$ cat src/rtl/keypad_pkg.sv
`default_nettype none
// ============================================================================
//  Module   : keypad_pkg
//  Brief    : Shared types and constants for the 4x4 keypad scanner:
//             FSM state encoding, scan classification, key map and the
//             auto-repeat interval.
//  Revision : 1.0 - initial release
// ============================================================================
package keypad_pkg;

    typedef enum logic [1:0] {
        ST_IDLE   = 2'd0,
        ST_DRIVE  = 2'd1,
        ST_SAMPLE = 2'd2,
        ST_EVAL   = 2'd3
    } state_e;

    typedef enum logic [1:0] {
        CLS_NONE   = 2'd0,
        CLS_SINGLE = 2'd1,
        CLS_MULTI  = 2'd2
    } scan_cls_e;

    // Indexed by {row, col}; row 0 is the top row, col 0 the leftmost column.
    localparam logic [3:0] C_KEY_MAP [16] = '{
        4'h1, 4'h2, 4'h3, 4'hA,
        4'h4, 4'h5, 4'h6, 4'hB,
        4'h7, 4'h8, 4'h9, 4'hC,
        4'h0, 4'hF, 4'hE, 4'hD
    };

    // Scans between repeated key_valid pulses while a key stays held.
    localparam int unsigned C_REPEAT_SCANS = 8;

    // Number of pressed keys in a scan image.
    function automatic logic [4:0] f_count_keys(input logic [15:0] img);
        logic [4:0] n;
        n = 5'd0;
        for (int i = 0; i < 16; i++) begin
            n = n + {4'd0, img[4'(i)]};
        end
        return n;
    endfunction

endpackage
`default_nettype wire

$ cat src/rtl/scan_timer.sv
`default_nettype none
// ============================================================================
//  Module   : scan_timer
//  Brief    : Column settle down-counter. A load restarts the count at
//             SETTLE_CYC-1; done is high once the count reaches zero, so a
//             state entered with load and left on done lasts SETTLE_CYC cycles.
//  Revision : 1.0 - initial release
// ============================================================================
module scan_timer #(
    parameter int SETTLE_CYC = 1000
) (
    input  logic clk,
    input  logic rst_n,
    input  logic load,
    output logic done
);

    localparam logic [15:0] C_RELOAD = 16'(SETTLE_CYC - 1);

    logic [15:0] r_cnt;

    // Reload on request, otherwise count down and hold at zero.
    always_ff @(posedge clk or negedge rst_n) begin
        if (!rst_n) begin
            r_cnt <= 16'd0;
        end else if (load) begin
            r_cnt <= C_RELOAD;
        end else if (r_cnt != 16'd0) begin
            r_cnt <= r_cnt - 16'd1;
        end
    end

    assign done = (r_cnt == 16'd0);

endmodule
`default_nettype wire

$ cat src/rtl/keypad_scan_ctrl.sv
`default_nettype none
// ============================================================================
//  Module   : keypad_scan_ctrl
//  Brief    : 4x4 matrix keypad scanner. Drives one column low at a time,
//             samples the synchronised rows, classifies each full scan and
//             debounces presses/releases over DEBOUNCE_SCANS scans.
//             Optional macro KEYPAD_AUTO_REPEAT_EN: re-pulse key_valid every
//             8 scans while a key is held.
//  Revision : 1.0 - initial release
// ============================================================================
module keypad_scan_ctrl
    import keypad_pkg::*;
#(
    parameter int SETTLE_CYC     = 1000,
    parameter int DEBOUNCE_SCANS = 4
) (
    input  logic       clk,
    input  logic       rst_n,
    input  logic       enable,
    input  logic [3:0] row,
    output logic [3:0] col,
    output logic [3:0] key_code,
    output logic       key_valid,
    output logic       key_held,
    output logic       multi_key
);

    localparam logic [1:0] C_ST_IDLE   = ST_IDLE;
    localparam logic [1:0] C_ST_DRIVE  = ST_DRIVE;
    localparam logic [1:0] C_ST_SAMPLE = ST_SAMPLE;
    localparam logic [1:0] C_ST_EVAL   = ST_EVAL;

    localparam logic [3:0] C_DB_MAX    = 4'(DEBOUNCE_SCANS);

    logic [1:0]  r_state;
    logic [1:0]  w_next_state;
    logic [1:0]  r_idx;
    logic [3:0]  r_row_s1;
    logic [3:0]  r_row_s2;
    logic [15:0] r_scan;
    logic [3:0]  w_col;

    logic        w_timer_load;
    logic        w_timer_done;

    logic [4:0]  w_nkeys;
    logic [3:0]  w_code;
    scan_cls_e   w_cls;
    scan_cls_e   r_prev_cls;
    logic [3:0]  r_prev_code;
    logic [3:0]  r_db_cnt;
    logic [3:0]  w_db_next;
    logic        w_match;
    logic        w_is_eval;
    logic        w_press;
    logic        w_release;

    logic [3:0]  r_key_code;
    logic        r_key_valid;
    logic        r_key_held;
    logic        r_multi_key;

`ifdef KEYPAD_AUTO_REPEAT_EN
    localparam logic [2:0] C_REP_LAST = 3'(C_REPEAT_SCANS - 1);
    logic [2:0]  r_rep_cnt;
`endif

    // Settle timer for the driven column.
    scan_timer #(
        .SETTLE_CYC (SETTLE_CYC)
    ) u_scan_timer (
        .clk   (clk),
        .rst_n (rst_n),
        .load  (w_timer_load),
        .done  (w_timer_done)
    );

    // Next-state decode; enable is only consulted at scan boundaries so a
    // started scan always runs through EVAL.
    always_comb begin
        w_next_state = r_state;
        case (r_state)
            C_ST_IDLE:   if (enable) w_next_state = C_ST_DRIVE;
            C_ST_DRIVE:  if (w_timer_done) w_next_state = C_ST_SAMPLE;
            C_ST_SAMPLE: w_next_state = (r_idx == 2'd3) ? C_ST_EVAL : C_ST_DRIVE;
            C_ST_EVAL:   w_next_state = enable ? C_ST_DRIVE : C_ST_IDLE;
            default:     w_next_state = C_ST_IDLE;
        endcase
    end

    // Restart the settle count whenever a column drive begins.
    assign w_timer_load = (w_next_state == C_ST_DRIVE) && (r_state != C_ST_DRIVE);

    // State register and column index; the index wraps to 0 after column 3.
    always_ff @(posedge clk or negedge rst_n) begin
        if (!rst_n) begin
            r_state <= C_ST_IDLE;
            r_idx   <= 2'd0;
        end else begin
            r_state <= w_next_state;
            if (r_state == C_ST_IDLE) begin
                r_idx <= 2'd0;
            end else if (r_state == C_ST_SAMPLE) begin
                r_idx <= r_idx + 2'd1;
            end
        end
    end

    // Active column stays low through its SAMPLE cycle; all high otherwise.
    always_comb begin
        w_col = 4'hF;
        if ((r_state == C_ST_DRIVE) || (r_state == C_ST_SAMPLE)) begin
            w_col[r_idx] = 1'b0;
        end
    end

    assign col = w_col;

    // Two-flop synchroniser for the asynchronous row inputs (idle high).
    always_ff @(posedge clk or negedge rst_n) begin
        if (!rst_n) begin
            r_row_s1 <= 4'hF;
            r_row_s2 <= 4'hF;
        end else begin
            r_row_s1 <= row;
            r_row_s2 <= r_row_s1;
        end
    end

    // Capture the active column into the scan image; bit {row,col} = pressed.
    always_ff @(posedge clk or negedge rst_n) begin
        if (!rst_n) begin
            r_scan <= 16'd0;
        end else if (r_state == C_ST_SAMPLE) begin
            for (int r = 0; r < 4; r++) begin
                r_scan[{2'(r), r_idx}] <= ~r_row_s2[2'(r)];
            end
        end
    end

    // Classify the completed scan image.
    always_comb begin
        w_nkeys = f_count_keys(r_scan);
        w_code  = 4'h0;
        for (int i = 0; i < 16; i++) begin
            if (r_scan[4'(i)]) begin
                w_code = C_KEY_MAP[4'(i)];
            end
        end
        if (w_nkeys == 5'd0) begin
            w_cls = CLS_NONE;
        end else if (w_nkeys == 5'd1) begin
            w_cls = CLS_SINGLE;
        end else begin
            w_cls = CLS_MULTI;
        end
    end

    // Debounce count update: a matching scan counts up (saturating), a
    // changed scan restarts at 1, and a multi-key scan clears the count.
    always_comb begin
        w_match = (w_cls == r_prev_cls) &&
                  ((w_cls != CLS_SINGLE) || (w_code == r_prev_code));
        if (w_cls == CLS_MULTI) begin
            w_db_next = 4'd0;
        end else if (!w_match) begin
            w_db_next = 4'd1;
        end else if (r_db_cnt >= C_DB_MAX) begin
            w_db_next = C_DB_MAX;
        end else begin
            w_db_next = r_db_cnt + 4'd1;
        end
    end

    assign w_is_eval = (r_state == C_ST_EVAL);
    assign w_press   = w_is_eval && (w_cls == CLS_SINGLE) &&
                       (w_db_next == C_DB_MAX) && !r_key_held;
    assign w_release = w_is_eval && (w_cls == CLS_NONE) &&
                       (w_db_next == C_DB_MAX) && r_key_held;

    // Debounce history, updated once per scan.
    always_ff @(posedge clk or negedge rst_n) begin
        if (!rst_n) begin
            r_prev_cls  <= CLS_NONE;
            r_prev_code <= 4'h0;
            r_db_cnt    <= 4'd0;
            r_multi_key <= 1'b0;
        end else if (w_is_eval) begin
            r_prev_cls  <= w_cls;
            r_prev_code <= w_code;
            r_db_cnt    <= w_db_next;
            r_multi_key <= (w_cls == CLS_MULTI);
        end
    end

    // Accepted key, held flag and the one-cycle valid pulse after EVAL.
    always_ff @(posedge clk or negedge rst_n) begin
        if (!rst_n) begin
            r_key_code  <= 4'h0;
            r_key_valid <= 1'b0;
            r_key_held  <= 1'b0;
`ifdef KEYPAD_AUTO_REPEAT_EN
            r_rep_cnt   <= 3'd0;
`endif
        end else begin
            r_key_valid <= 1'b0;
            if (w_press) begin
                r_key_code  <= w_code;
                r_key_valid <= 1'b1;
                r_key_held  <= 1'b1;
`ifdef KEYPAD_AUTO_REPEAT_EN
                r_rep_cnt   <= 3'd0;
`endif
            end else if (w_release) begin
                r_key_held  <= 1'b0;
            end
`ifdef KEYPAD_AUTO_REPEAT_EN
            else if (w_is_eval && r_key_held) begin
                if (r_rep_cnt == C_REP_LAST) begin
                    r_key_valid <= 1'b1;
                    r_rep_cnt   <= 3'd0;
                end else begin
                    r_rep_cnt   <= r_rep_cnt + 3'd1;
                end
            end
`endif
        end
    end

    assign key_code  = r_key_code;
    assign key_valid = r_key_valid;
    assign key_held  = r_key_held;
    assign multi_key = r_multi_key;

endmodule
`default_nettype wire

$ cat config.mk
export PLATFORM = asap7
export DESIGN_NAME = keypad_scan_ctrl
export DESIGN_NICKNAME = d
export VERILOG_FILES = /design/src/rtl/keypad_pkg.sv /design/src/rtl/scan_timer.sv /design/src/rtl/keypad_scan_ctrl.sv
export SDC_FILE = /design/constraint.sdc
export NUM_CORES = 1
export LEC_CHECK = 0
export BUFFER_PORTS_ARGS = -buffer_cell BUFx4_ASAP7_75t_R
export CAP_MARGIN = 5
export CORE_MARGIN = 1
export CORE_UTILIZATION = 25
export CORNER = BC
export CTS_CLUSTER_DIAMETER = 15
export DETAILED_ROUTE_END_ITERATION = 7
export PLACE_DENSITY = 0.49
export SYNTH_ARGS = -nofsm -noshare
export SYNTH_HDL_FRONTEND = slang
export SYNTH_SLANG_ARGS = --single-unit
$ cat constraint.sdc
# times in ps, capacitances in fF
create_clock -name clk -period 260 [get_ports clk]
set_input_delay 39 -clock clk [delete_from_list [all_inputs] [get_ports clk]]
set_output_delay 39 -clock clk [all_outputs]
set_load 1 [all_outputs]
Word level (Yosys, flattened, before mapping)
Cells that the tools add are included.
Word-level totals
  register bits: 20
  input bits: 7
  output and inout bits: 11
Cells by class
  add/sub/neg operators: 2
  order comparisons: 2
  eq/ne operators: 6
  mux-type cells: 12
  bitwise logic cells: 1
  reductions and logical operators: 8
Operator list (count)
  $mux W16: 2
  $logic_not A16 Y1: 1
  $reduce_bool A16 Y1: 1
  $sub A16 B1 Y16 const B: 1
  $mux W2: 5
  $pmux W2 S4: 1
  $eq A2 B2 Y1 const B: 3
  $eq A2 B1 Y1 const B: 2
  $mux W4: 1
  $not A4 Y4: 1
  $reduce_bool A2 Y1: 2
  $lt A2 B3 Y1 const B: 1
  $add A2 B1 Y2 const B: 1
  $demux W1 S2: 1
  $ge A2 B1 Y1 const B: 1
  $logic_and A1 B1 Y1: 2
  $logic_not A2 Y1: 1
  $mux W1: 2
  $ne A2 B1 Y1 const B: 1
  $logic_or A1 B1 Y1: 1

Longest topological paths before layout
Gate-level depths: netlist (run 1).
  word-level depth: 6
  mapped depth: 6

Cells and area by module
A second synthesis (run 1) with hierarchy kept.
Second synthesis, totals
  cells, all modules: 143
  area total of the unflattened synthesis: 19.596 um^2
Modules (own cells, without submodules)
  scan_timer: times used 1, cells each 108, area each 15.396 um^2, seq. area each 6.065 um^2
  keypad_scan_ctrl: times used 1, cells each 35, area each 4.199 um^2, seq. area each 1.516 um^2

Worst setup path after synthesis (run 1)
OpenSTA, ideal clock, no wires.
  path kind: register to register
  from: register u_scan_timer.r_cnt[1]
  to: register u_scan_timer.r_cnt[10]
  setup time: 14.5 ps
  arrival: 190.6 ps
  required time: 245.5 ps
  path slack: 54.8 ps
  stages on the path, launching flop included: 6
  cell sequence: DFFASRHQNx1 -> AND4x2 -> AND5x2 -> AND4x2 -> XNOR2x2 -> AND2x4
Between the ends
  longest elaborated chain between the ends: 6
Ends and longest elaborated chain
  start, declared: RTL line scan_timer.sv:20  | logic [15:0] r_cnt;
  start signal, assigned: RTL line scan_timer.sv:29  | r_cnt <= r_cnt - 16'd1;
  parallel branches: the longest is 6 deep, another holds $sub A16 B1 Y16
Parallel ways; which one is timed is not known. The select of a mux whose other input is x is not followed.
A chain may end at the register's enable or synchronous reset.

Worst setup path after layout (run 1)
Same ends and word-level chain as after synthesis.

==> results of run 1 <==
[kinds of logic after synthesis]
logic type                share of synthesized area [%]
buffers and inverters                              5.58
and+or+nand+nor                                    28.9
other                                             0.523
xor gates and xnor gates                           6.71
DFF                                                45.3
AOI/OAI and AO/OA                                  12.9
[flip-flops by register name, summed over array words and instances, names as in the netlist]
register	cells
u_scan_timer.r_cnt	16
r_idx	2
r_state	2
[where the power goes]
group          leakage (uW)  internal, uW  total [uW]  switching, uW
registers           0.00226           121         146           25.2
clock network      0.000283          33.0        69.8           36.8
logic               0.00753          51.3        88.5           37.2
[cells in the final DEF (no fill, tap or decap), drive strengths merged]
| cell type | count |
|---|---|
| DFFASRHQN | 20 |
| TIEHI | 20 |
| AND3 | 10 |
| BUF | 10 |
| NAND2 | 9 |
| AO21 | 8 |
| OR3 | 8 |
| AND4 | 8 |
| INV | 7 |
| TIELO | 7 |
| XNOR2 | 6 |
| OA21 | 5 |
| AND2 | 5 |
| OR2 | 4 |
| NOR2 | 4 |
| AOI21 | 3 |
| AOI211 | 2 |
| AND5 | 1 |
| OR4 | 1 |
| OAI21 | 1 |
| AO22 | 1 |
| XOR2 | 1 |
[metal layers]
layer	share of wire, %	routed length, microns	up-vias
M5	5.1	14	0
M7	0	0	-
M1	-	-	413
M3	51	140	43
M2	38	105	597
M6	0	0	0
M4	4.8	13	10
[worst max-delay path: cells and delay by family (launching register included)]
family / cells / cell delay [ps]
XOR/XNOR: 1 / 24
flip-flops: 1 / 55
AND/OR/NAND/NOR: 4 / 126
[worst paths after layout]
kind | start | endpoint | slack (ps)
hold / removal | rst_n | u_scan_timer.r_cnt[6] | 6
min in group clk | enable | r_state[0] | 37
setup reg to reg | u_scan_timer.r_cnt[1] | u_scan_timer.r_cnt[10] | 40
max in group asynchronous | rst_n | r_state[0] | 241
setup / recovery | u_scan_timer.r_cnt[1] | u_scan_timer.r_cnt[10] | 40
hold reg to reg | u_scan_timer.r_cnt[15] | u_scan_timer.r_cnt[15] | 49
[layout make-up]
class                           instances  area (sq um)
Fill cell                             301          43.5
Multi-Input combinational cell         77          8.12
Sequential cell                        20          7.58
Tap cell                               58          1.69
Tie cell                               27          1.18
Timing Repair Buffer                    6         0.612
Clock buffer                            4         0.394
Inverter                                7         0.306
[through the flow]
stage	area (sq um)	hold slack (ps)	total power (uW)
after floorplan	17.8	22.1	229
after global placement	19.5	48.0	236
after detailed placement	19.5	48.1	237
after CTS	19.9	5.82	307
after global routing	19.9	5.03	315
final	19.9	6.40	304
==> results by group, run 1 <==
Outcome
  – Status: finished, final reports clean

Drt
  – Drt total wl: 273 microns
  – Detailed Routing Iterations Pass 1: 4
  – Via density: 5.34
  – Final ANT Viol Nets: 0
  – Residual DRC count: 0
  – DRT iter0 DRCs: 33
  – Vias post-DR: 1063
  – Routed len/inst: 1.37 microns

Cells and area
  – Diode count: 0
  – Final core occ: 31.4%
  – Layout Cells excl Fill: 199
  – Nets: 149
  – Area Overhead vs Synth: 18.9%
  – Share of layout cells above drive strength 1: 26.2%

Yosys
  – Share of the synthesized area in the top cell type: 45.3%
  – Area contributors post-synth: DFFASRHQNx1 (45%), XNOR2x2 (5.8%), AND3x1 (5.2%), NAND2x1 (4.7%), AO21x1 (4.2%)
  – Register area share after synthesis: 45.3%
  – Syn Std Cell Area: 16.7 sq um
  – Yosys reg bits: 20
  – Synth warn: 1
  – Synth async-reset ratio: 100%
  – Post-synth top cells: DFFASRHQNx1 (20), AND3x1 (10), NAND2x1 (9)
  – Post-synth cell types: 26
  – Dominant cell type by area after synthesis: DFFASRHQNx1
  – Cell count after synthesis: 114
  – Synth Flop Type: DFFASRHQNx1
  – Most numerous cell in the Yosys netlist: DFFASRHQNx1
  – Avg Cell Area, Syn: 0.147 sq um

Setup path
  – Cell mode on critical path: AND4x2
  – Worst reg-to-reg path cell count: 5
  – Critical Path Start Type: register
  – Req. time, crit path: 283 ps
  – Worst Path Arrival: 242 ps
  – Crit-path slowest cell: DFFASRHQNx1
  – Worst-path maximum fanout: 10
  – Critical setup path kind: reg -> reg
  – Slowest Stage Delay on Critical Path: 55 ps
  – Worst setup EP type: register
  – CP Cell Sequence: AND4x2 -> AND5x2 -> AND4x2 -> XNOR2x2 -> AND2x4

Job
  – Max-cap viol count: 0

Worst hold path
  – Hold Path Class: in -> async

Global routing
  – Largest net degree at the start of global routing: 21
  – Vias in the first global route: 992
  – Remaining global-route overflow: 0
  – GR Layer Usage M4: 0.645%
  – Most Crowded Layer GR: M3
  – Total Routing Usage GR: 3.37%
  – First-pass GRT wire length: 440 microns
  – GR Util M2: 6.81%
  – GR Util M3: 6.90%

Clocking
  – Num CTS Buffers: 3
  – Clk pin slew, worst setup/hold paths: 26 ps
  – Cells resized by post-CTS repair: 0
  – H-tree lvl count: 1
  – CTS root buf: BUFx2
  – Clk buf depth: 2
  – CTS tree: built
  – Setup Fix Bufs, Post-CTS: 0
  – Clock sink count: 20
  – Worst-Skew Late Latency: 34 ps
  – Hold_buf cts: 0

Floorplan
  – Top Ports: 18
  – Die width: 10.2 microns
  – Initial Utilization: 26.4%
  – Row Count: 29
  – Core footprint: 63.4 sq um
  – Die H: 10.2 microns
  – Die area: 104 sq um

Timing
  – Fmax achieved: 4550 MHz
  – Slew Viols, Final: 0
  – Max-Slew Margin vs Limit: 75.6%
  – Worst slew pin tran: 78.1 ps
  – Final critical-path share of the clock period: 84.5%
  – Setup Skew: 2.94 ps
  – RSZ-0062 raised after global routing: no
  – Final hold violation count: 0
  – Worst path setup slack after routing: 40.2 ps
  – Final setup vio count: 0
  – Setup TNS: 0 ps
  – Period minus WS final: 220 ps

Placement
  – Gpl congestion: 0.535
  – DP Wirelength: 203 microns
  – Post-Place Cells: 195
  – Pre-CTS setup slack: 45.5 ps
  – PortBufs: 6

Power and ir drop
  – Power per cell area: 15300 nW/um^2
  – Max VDD drop: 2.25 mV
  – Leakage Power: 0.0101 uW
No activity file was read; power rests on OpenSTA's default activity.
==> run 2, diff against run 1 <==
- ABC_AREA: not set -> 1
- clock period: 260 -> 221 ps (I/O delays scaled with it)
==> run 2 against run 1 <==
Clock-buffer cell count fell by 1. Cell area increased by 11%. Sequential share of layout area shrank 3.8 points. Non-clock buffer count is 4 higher. Critical endpoint is now col[0]. Largest cell class unchanged.
==> results by group, run 2 <==
Yosys
  – Synth async-reset ratio: 100%
  – Synth Flop Type: DFFASRHQNx1
  – Synth warn: 1
  – Most numerous cell in the Yosys netlist: DFFASRHQNx1
  – Post-synth cell types: 32
  – Post-synthesis adder-cell area fraction: 0%
  – Avg Cell Area, Syn: 0.141 sq um
  – Post-synth top cells: DFFASRHQNx1 (20), NAND2x1 (17), NOR2x1 (14)
  – Simple-gate share of the synthesized area: 32.1%
  – Largest family of logic cells by synthesized area: simple AND/OR/NAND/NOR gates
  – Register area share after synthesis: 40.6%
  – Cell count after synthesis: 132
  – Dominant cell type by area after synthesis: DFFASRHQNx1
  – Share of the synthesized area in the top cell type: 40.6%
  – Compound-Gate Fraction of Synth Area: 14.4%
  – Yosys reg bits: 20
  – Xor/xnor cell area share of the yosys netlist: 5.23%
  – Syn Std Cell Area: 18.7 sq um
  – Area contributors post-synth: DFFASRHQNx1 (41%), NAND2x1 (8.0%), NOR2x1 (6.6%), NOR2x2 (4.7%), OA21x2 (4.4%)

Cells and area
  – Register bank with the most flops: u_scan_timer.r_cnt
  – Top Registers: u_scan_timer.r_cnt (16), r_idx (2), r_state (2)
  – Sequential cell area: 7.58 sq um
  – Footprint of the multi-input gates: 9.67 sq um
  – Share of layout cells above drive strength 1: 26.7%
  – Final Instance Area: 22.1 sq um
  – Diode count: 0
  – Fillers: 350
  – Max FFs per register: 16
  – Area Overhead vs Synth: 18.1%
  – Nets: 170
  – Most frequent cells in the layout: DFFASRHQNx1 (20), TIEHIx1 (20), NAND2x1 (17), NOR2x1 (14), INVx1 (10)

Setup path
  – Worst Path Arrival: 174 ps
  – Req. time, crit path: 188 ps
  – Critical Path Start Type: register
  – Worst setup EP type: primary output
  – Critical setup path kind: reg -> out
  – Worst-path maximum fanout: 6

Power and ir drop
  – Power per cell area: 7220 nW/um^2
  – Reg power frac: 57.0%
  – Comb pwr share: 5.5%
  – Clock share of power: 37.5%
  – Sw Ratio: 30.3%
  – Design internal power: 111 uW
  – Max VDD drop: 1.78 mV
  – Leakage Power: 0.0119 uW
  – Power Total: 159 uW
  – Sw power: 48.3 uW

Timing
  – Final critical-path share of the clock period: 93.7%
  – Slew Viols, Final: 0
  – Max-Slew Margin vs Limit: 86.4%
  – RSZ-0062 raised after global routing: no
  – Final setup vio count: 0
  – Period minus WS final: 207 ps
  – Worst path setup slack after routing: 13.8 ps
  – Worst Hold Margin: 12.4 ps
  – Setup TNS: 0 ps
  – Setup Skew: 3.04 ps
  – Final hold violation count: 0
  – Worst slew pin tran: 43.5 ps
  – Fmax achieved: 4830 MHz

Drt
  – Via density: 4.78
  – Residual DRC count: 0
  – Routed len/inst: 1.26 microns
  – Final ANT Viol Nets: 0
  – Drt total wl: 281 microns
  – DRT iter0 DRCs: 19
  – Detailed Routing Iterations Pass 1: 2
  – Vias post-DR: 1067

Floorplan
  – Die width: 10.6 microns
  – Initial Utilization: 26.0%
  – Core footprint: 71.9 sq um
  – Top Ports: 18
  – Die H: 10.6 microns
  – Row Count: 31
  – Die area: 113 sq um

Clocking
  – Clk buf depth: 2
  – Clock sink count: 20
  – H-tree lvl count: 1
  – Num CTS Buffers: 3
  – CTS tree: built
  – CTS root buf: BUFx2
  – Setup Fix Bufs, Post-CTS: 0
  – Worst-Skew Late Latency: 34 ps
  – Clk pin slew, worst setup/hold paths: 25 ps

Placement
  – Pre-CTS setup slack: 33.7 ps
  – Gpl congestion: 0.494
  – Cell Area, Placed: 21.8 sq um
  – DP Wirelength: 221 microns
  – PortBufs: 6

Global routing
  – GR Util M3: 6.50%
  – Most Crowded Layer GR: M2
  – Remaining global-route overflow: 0
  – GR Util M2: 7.77%
  – GR Layer Usage M4: 1.19%
  – Total Routing Usage GR: 3.35%
  – Largest net degree at the start of global routing: 21
  – Vias in the first global route: 1043
  – First-pass GRT wire length: 485 microns

Worst hold path
  – Hold Path Class: in -> async

Job
  – Max-cap viol count: 0

Outcome
  – Status: finished, final reports clean
[run 2: cell count changes in the layout (fill, tap and decap cells not counted), moves of 4 or more]
cell     delta
NOR2x1     +10
AND3x1      -9
NAND2x1     +8
NOR2x2      +6
AND4x2      -4
OR3x1       -4
[run 2: cells by family after synthesis]
logic type,after synthesis
xor gates and xnor gates,6
AOI/OAI and AO/OA,25
buffers and inverters,22
other,2
and+or+nand+nor,57
DFF,20
[run 2: per-stage QoR]
step / cells / utilization (%)
2_1_floorplan: 157 / -
3_3_place_gp: 219 / 30.3
3_5_place_dp: 219 / 30.3
4_1_cts: 222 / 30.6
5_1_grt: 223 / 30.7
6_report: 223 / 30.7
[run 2: path summary, 6_finish.rpt]
path | start | end | slack, ps | cells past startpoint
max | r_state[0] | col[0] | 14 | 5
min | rst_n | u_scan_timer.r_cnt[11] | 12 | 2
max reg2reg | u_scan_timer.r_cnt[9] | u_scan_timer.r_cnt[3] | 30 | 6
min reg2reg | u_scan_timer.r_cnt[15] | u_scan_timer.r_cnt[15] | 38 | 1
max in group asynchronous | rst_n | r_idx[1] | 196 | 2
min in group clk | enable | r_state[0] | 25 | 4
[run 2: routing by layer]
metal | part of all wire [%] | vias up | wire length, microns
M3 | 49 | 26 | 137
M2 | 44 | 584 | 123
M6 | 0 | 0 | 0
M4 | 5.0 | 10 | 14
M1 | - | 447 | -
M5 | 2.1 | 0 | 6
M7 | 0 | - | 0
[run 2: power groups by stage]
stage | Clock, uW | Combinational [uW] | Sequential, uW
2_1_floorplan | 0 | 6.93 | 93.8
3_5_place_dp | 0 | 8.29 | 93.8
3_3_place_gp | 0 | 8.27 | 93.8
5_1_grt | 66.3 | 9.62 | 90.8
4_1_cts | 62.7 | 8.30 | 90.7
6_report | 59.6 | 8.80 | 90.7
[run 2: area by class of cell]
cell class | instances | area share [%]
Multi-Input combinational cell | 88 | 43.8
Sequential cell | 20 | 34.4
Tap cell | 62 | 8.20
Tie cell | 27 | 5.35
Timing Repair Buffer | 10 | 4.30
Inverter | 13 | 2.97
Clock buffer | 3 | 0.991
[run 2: what timing repair did]
action                                  4_1_cts  5_1_grt
hold endpoints to repair                      0        2
resized for setup                             0        0
hold buffers                                  0        1
endpoints found under the setup margin        0        0
[run 2: worst max-delay path, cell delays in order (launching register included)]
cell and delay [ps]:
DFFASRHQNx1 60, INVx3 11, NOR2x2 15, NOR2x2 13
OR3x1 21, BUFx4 19
==> run 3, diff against run 2 <==
- HOLD_SLACK_MARGIN: not set -> 12.0
- clock period: 221 -> 240 ps (I/O delays scaled with it)
==> run 3 against run 2 <==
Cell count shrank 0.45%. Combinational power is 8.5% lower. Sequential share of layout area increased by 0.14 points. Die area is the same. First-iteration DRC count fell by 42%. Via count up 5.2%. Sequential cell count did not move. Clock power is 7.9% lower. Clock skew down 0.36 ps. Setup slack better by 16 ps. Critical path type unchanged. Largest power group unchanged.
==> results by group, run 3 (synthesis results as in run 2) <==
Outcome
  – Status: finished, final reports clean

Cells and area
  – Final Instance Area: 22.0 sq um
  – Diode count: 0
  – Register bank with the most flops: u_scan_timer.r_cnt
  – Final core occ: 30.6%
  – Area Overhead vs Synth: 17.6%
  – Sequential cell area: 7.58 sq um
  – Footprint of the multi-input gates: 9.67 sq um
  – Max FFs per register: 16
  – Nets: 169
  – Most frequent cells in the layout: DFFASRHQNx1 (20), TIEHIx1 (20), NAND2x1 (17), NOR2x1 (14), INVx1 (10)
  – Share of layout cells above drive strength 1: 26.3%
  – Layout Cells excl Fill: 222
  – Top Registers: u_scan_timer.r_cnt (16), r_idx (2), r_state (2)
  – Fillers: 347

Drt
  – Routed wire length on M3: 143 microns
  – DRT iter0 DRCs: 11
  – Residual DRC count: 0
  – Vias post-DR: 1122
  – Routed len/inst: 1.28 microns
  – DRT M2 WL: 122 microns
  – Detailed Routing Iterations Pass 1: 3
  – Drt total wl: 284 microns
  – Highest metal used: M5
  – Routed M4 length: 13 microns
  – Via density: 5.05
  – Final ANT Viol Nets: 0

Timing
  – RSZ-0062 raised after global routing: no
  – Final hold violation count: 0
  – Fmax achieved: 4760 MHz
  – Final critical-path share of the clock period: 87.6%
  – Slew Viols, Final: 0
  – Worst slew pin tran: 44.1 ps
  – Setup TNS: 0 ps
  – Worst Hold Margin: 15.5 ps
  – Final setup vio count: 0
  – Setup Skew: 2.68 ps
  – Period minus WS final: 210 ps
  – Max-Slew Margin vs Limit: 86.2%

Setup path
  – Slowest Stage Delay on Critical Path: 60 ps
  – CP Cell Sequence: INVx3 -> NOR2x2 -> NOR2x2 -> OR3x1 -> BUFx4
  – Crit path max-delay family: flip-flops
  – Req. time, crit path: 204 ps
  – Critical path buffers and inverters: 2
  – Worst Path Arrival: 174 ps
  – Worst R2R Setup Slack: 47 ps
  – Worst-path maximum fanout: 6
  – Worst reg-to-reg path cell count: 6
  – Critical setup path kind: reg -> out
  – Worst setup EP type: primary output
  – R2R Path End: u_scan_timer.r_cnt[3]
  – Critical R2R Launch: u_scan_timer.r_cnt[8]
  – Critical Path Start Type: register
  – Cell mode on critical path: NOR2x2
  – Crit-path slowest cell: DFFASRHQNx1

Global routing
  – First-pass GRT wire length: 469 microns
  – Largest net degree at the start of global routing: 21
  – Remaining global-route overflow: 0
  – Total Routing Usage GR: 3.25%
  – Vias in the first global route: 1032

Power and ir drop
  – Max VDD drop: 2.10 mV
  – Leakage Power: 0.0118 uW
  – Power per cell area: 6670 nW/um^2

Floorplan
  – Row Count: 31
  – Die width: 10.6 microns
  – Die area: 113 sq um
  – Die H: 10.6 microns
  – Core footprint: 71.9 sq um
  – Initial Utilization: 26.0%
  – Top Ports: 18

Placement
  – Gpl congestion: 0.494
  – DP Wirelength: 218 microns
  – PortBufs: 6
  – Cell Area, Placed: 21.7 sq um
  – Post-Place Cells: 218

Clocking
  – CTS tree: built
  – Clock sink count: 20
  – Num CTS Buffers: 3
  – Cells resized by post-CTS repair: 0
  – H-tree lvl count: 1
  – Worst-Skew Late Latency: 34 ps
  – CTS root buf: BUFx2
  – Clk buf depth: 2
  – Clk pin slew, worst setup/hold paths: 25 ps

Job
  – Max-cap viol count: 0

Worst hold path
  – Hold Path Class: in -> async
==> run 3: cell types whose count changed in the layout (fill, tap and decap cells not counted) <==
cell / before / now
BUFx3: 3 / 2
==> run 3: worst max path at each step <==
stage	from	endpoint	slack (ps)	cells past startpoint
finish	r_state[0]	col[1]	30	5
detailed placement	u_scan_timer.r_cnt[8]	u_scan_timer.r_cnt[3]	49	6
floorplan	u_scan_timer.r_cnt[8]	u_scan_timer.r_cnt[3]	62	6
global route	r_state[0]	col[0]	22	5
global placement	u_scan_timer.r_cnt[8]	u_scan_timer.r_cnt[3]	49	6
CTS	r_state[0]	col[2]	29	5
==> run 3: final cells by class <==
class | instances | area share (%)
multi-input combinational | 88 | 44.0
tie | 27 | 5.37
clock buffer | 3 | 0.995
sequential | 20 | 34.5
timing repair buffer | 9 | 3.92
tap | 62 | 8.23
inverter | 13 | 2.99
==> run 3: power by group <==
| part | internal, uW | switching (uW) |
|---|---|---|
| combinational | 1.35 | 6.69 |
| clock | 17.2 | 37.7 |
| sequential | 83.6 | 0 |
==> run 3: layer usage <==
layer	track usage (%)	vias up
M5	0.525	0
M3	6.50	24
M7	0	-
M4	1.48	8
M6	0	0
M2	7.25	645
M1	-	445
==> run 3: what timing repair did <==
action	4_1_cts	5_1_grt
hold buffers	1	0
endpoints found under the hold margin	20	0
setup buffers	0	0
==> run 3: through the flow <==
stage,worst slack (ps),power (uW)
4_1_cts,28.9,149
6_report,29.8,147
3_5_place_dp,48.8,94.0
5_1_grt,22.2,153
3_3_place_gp,48.6,94.0
2_1_floorplan,61.7,92.8
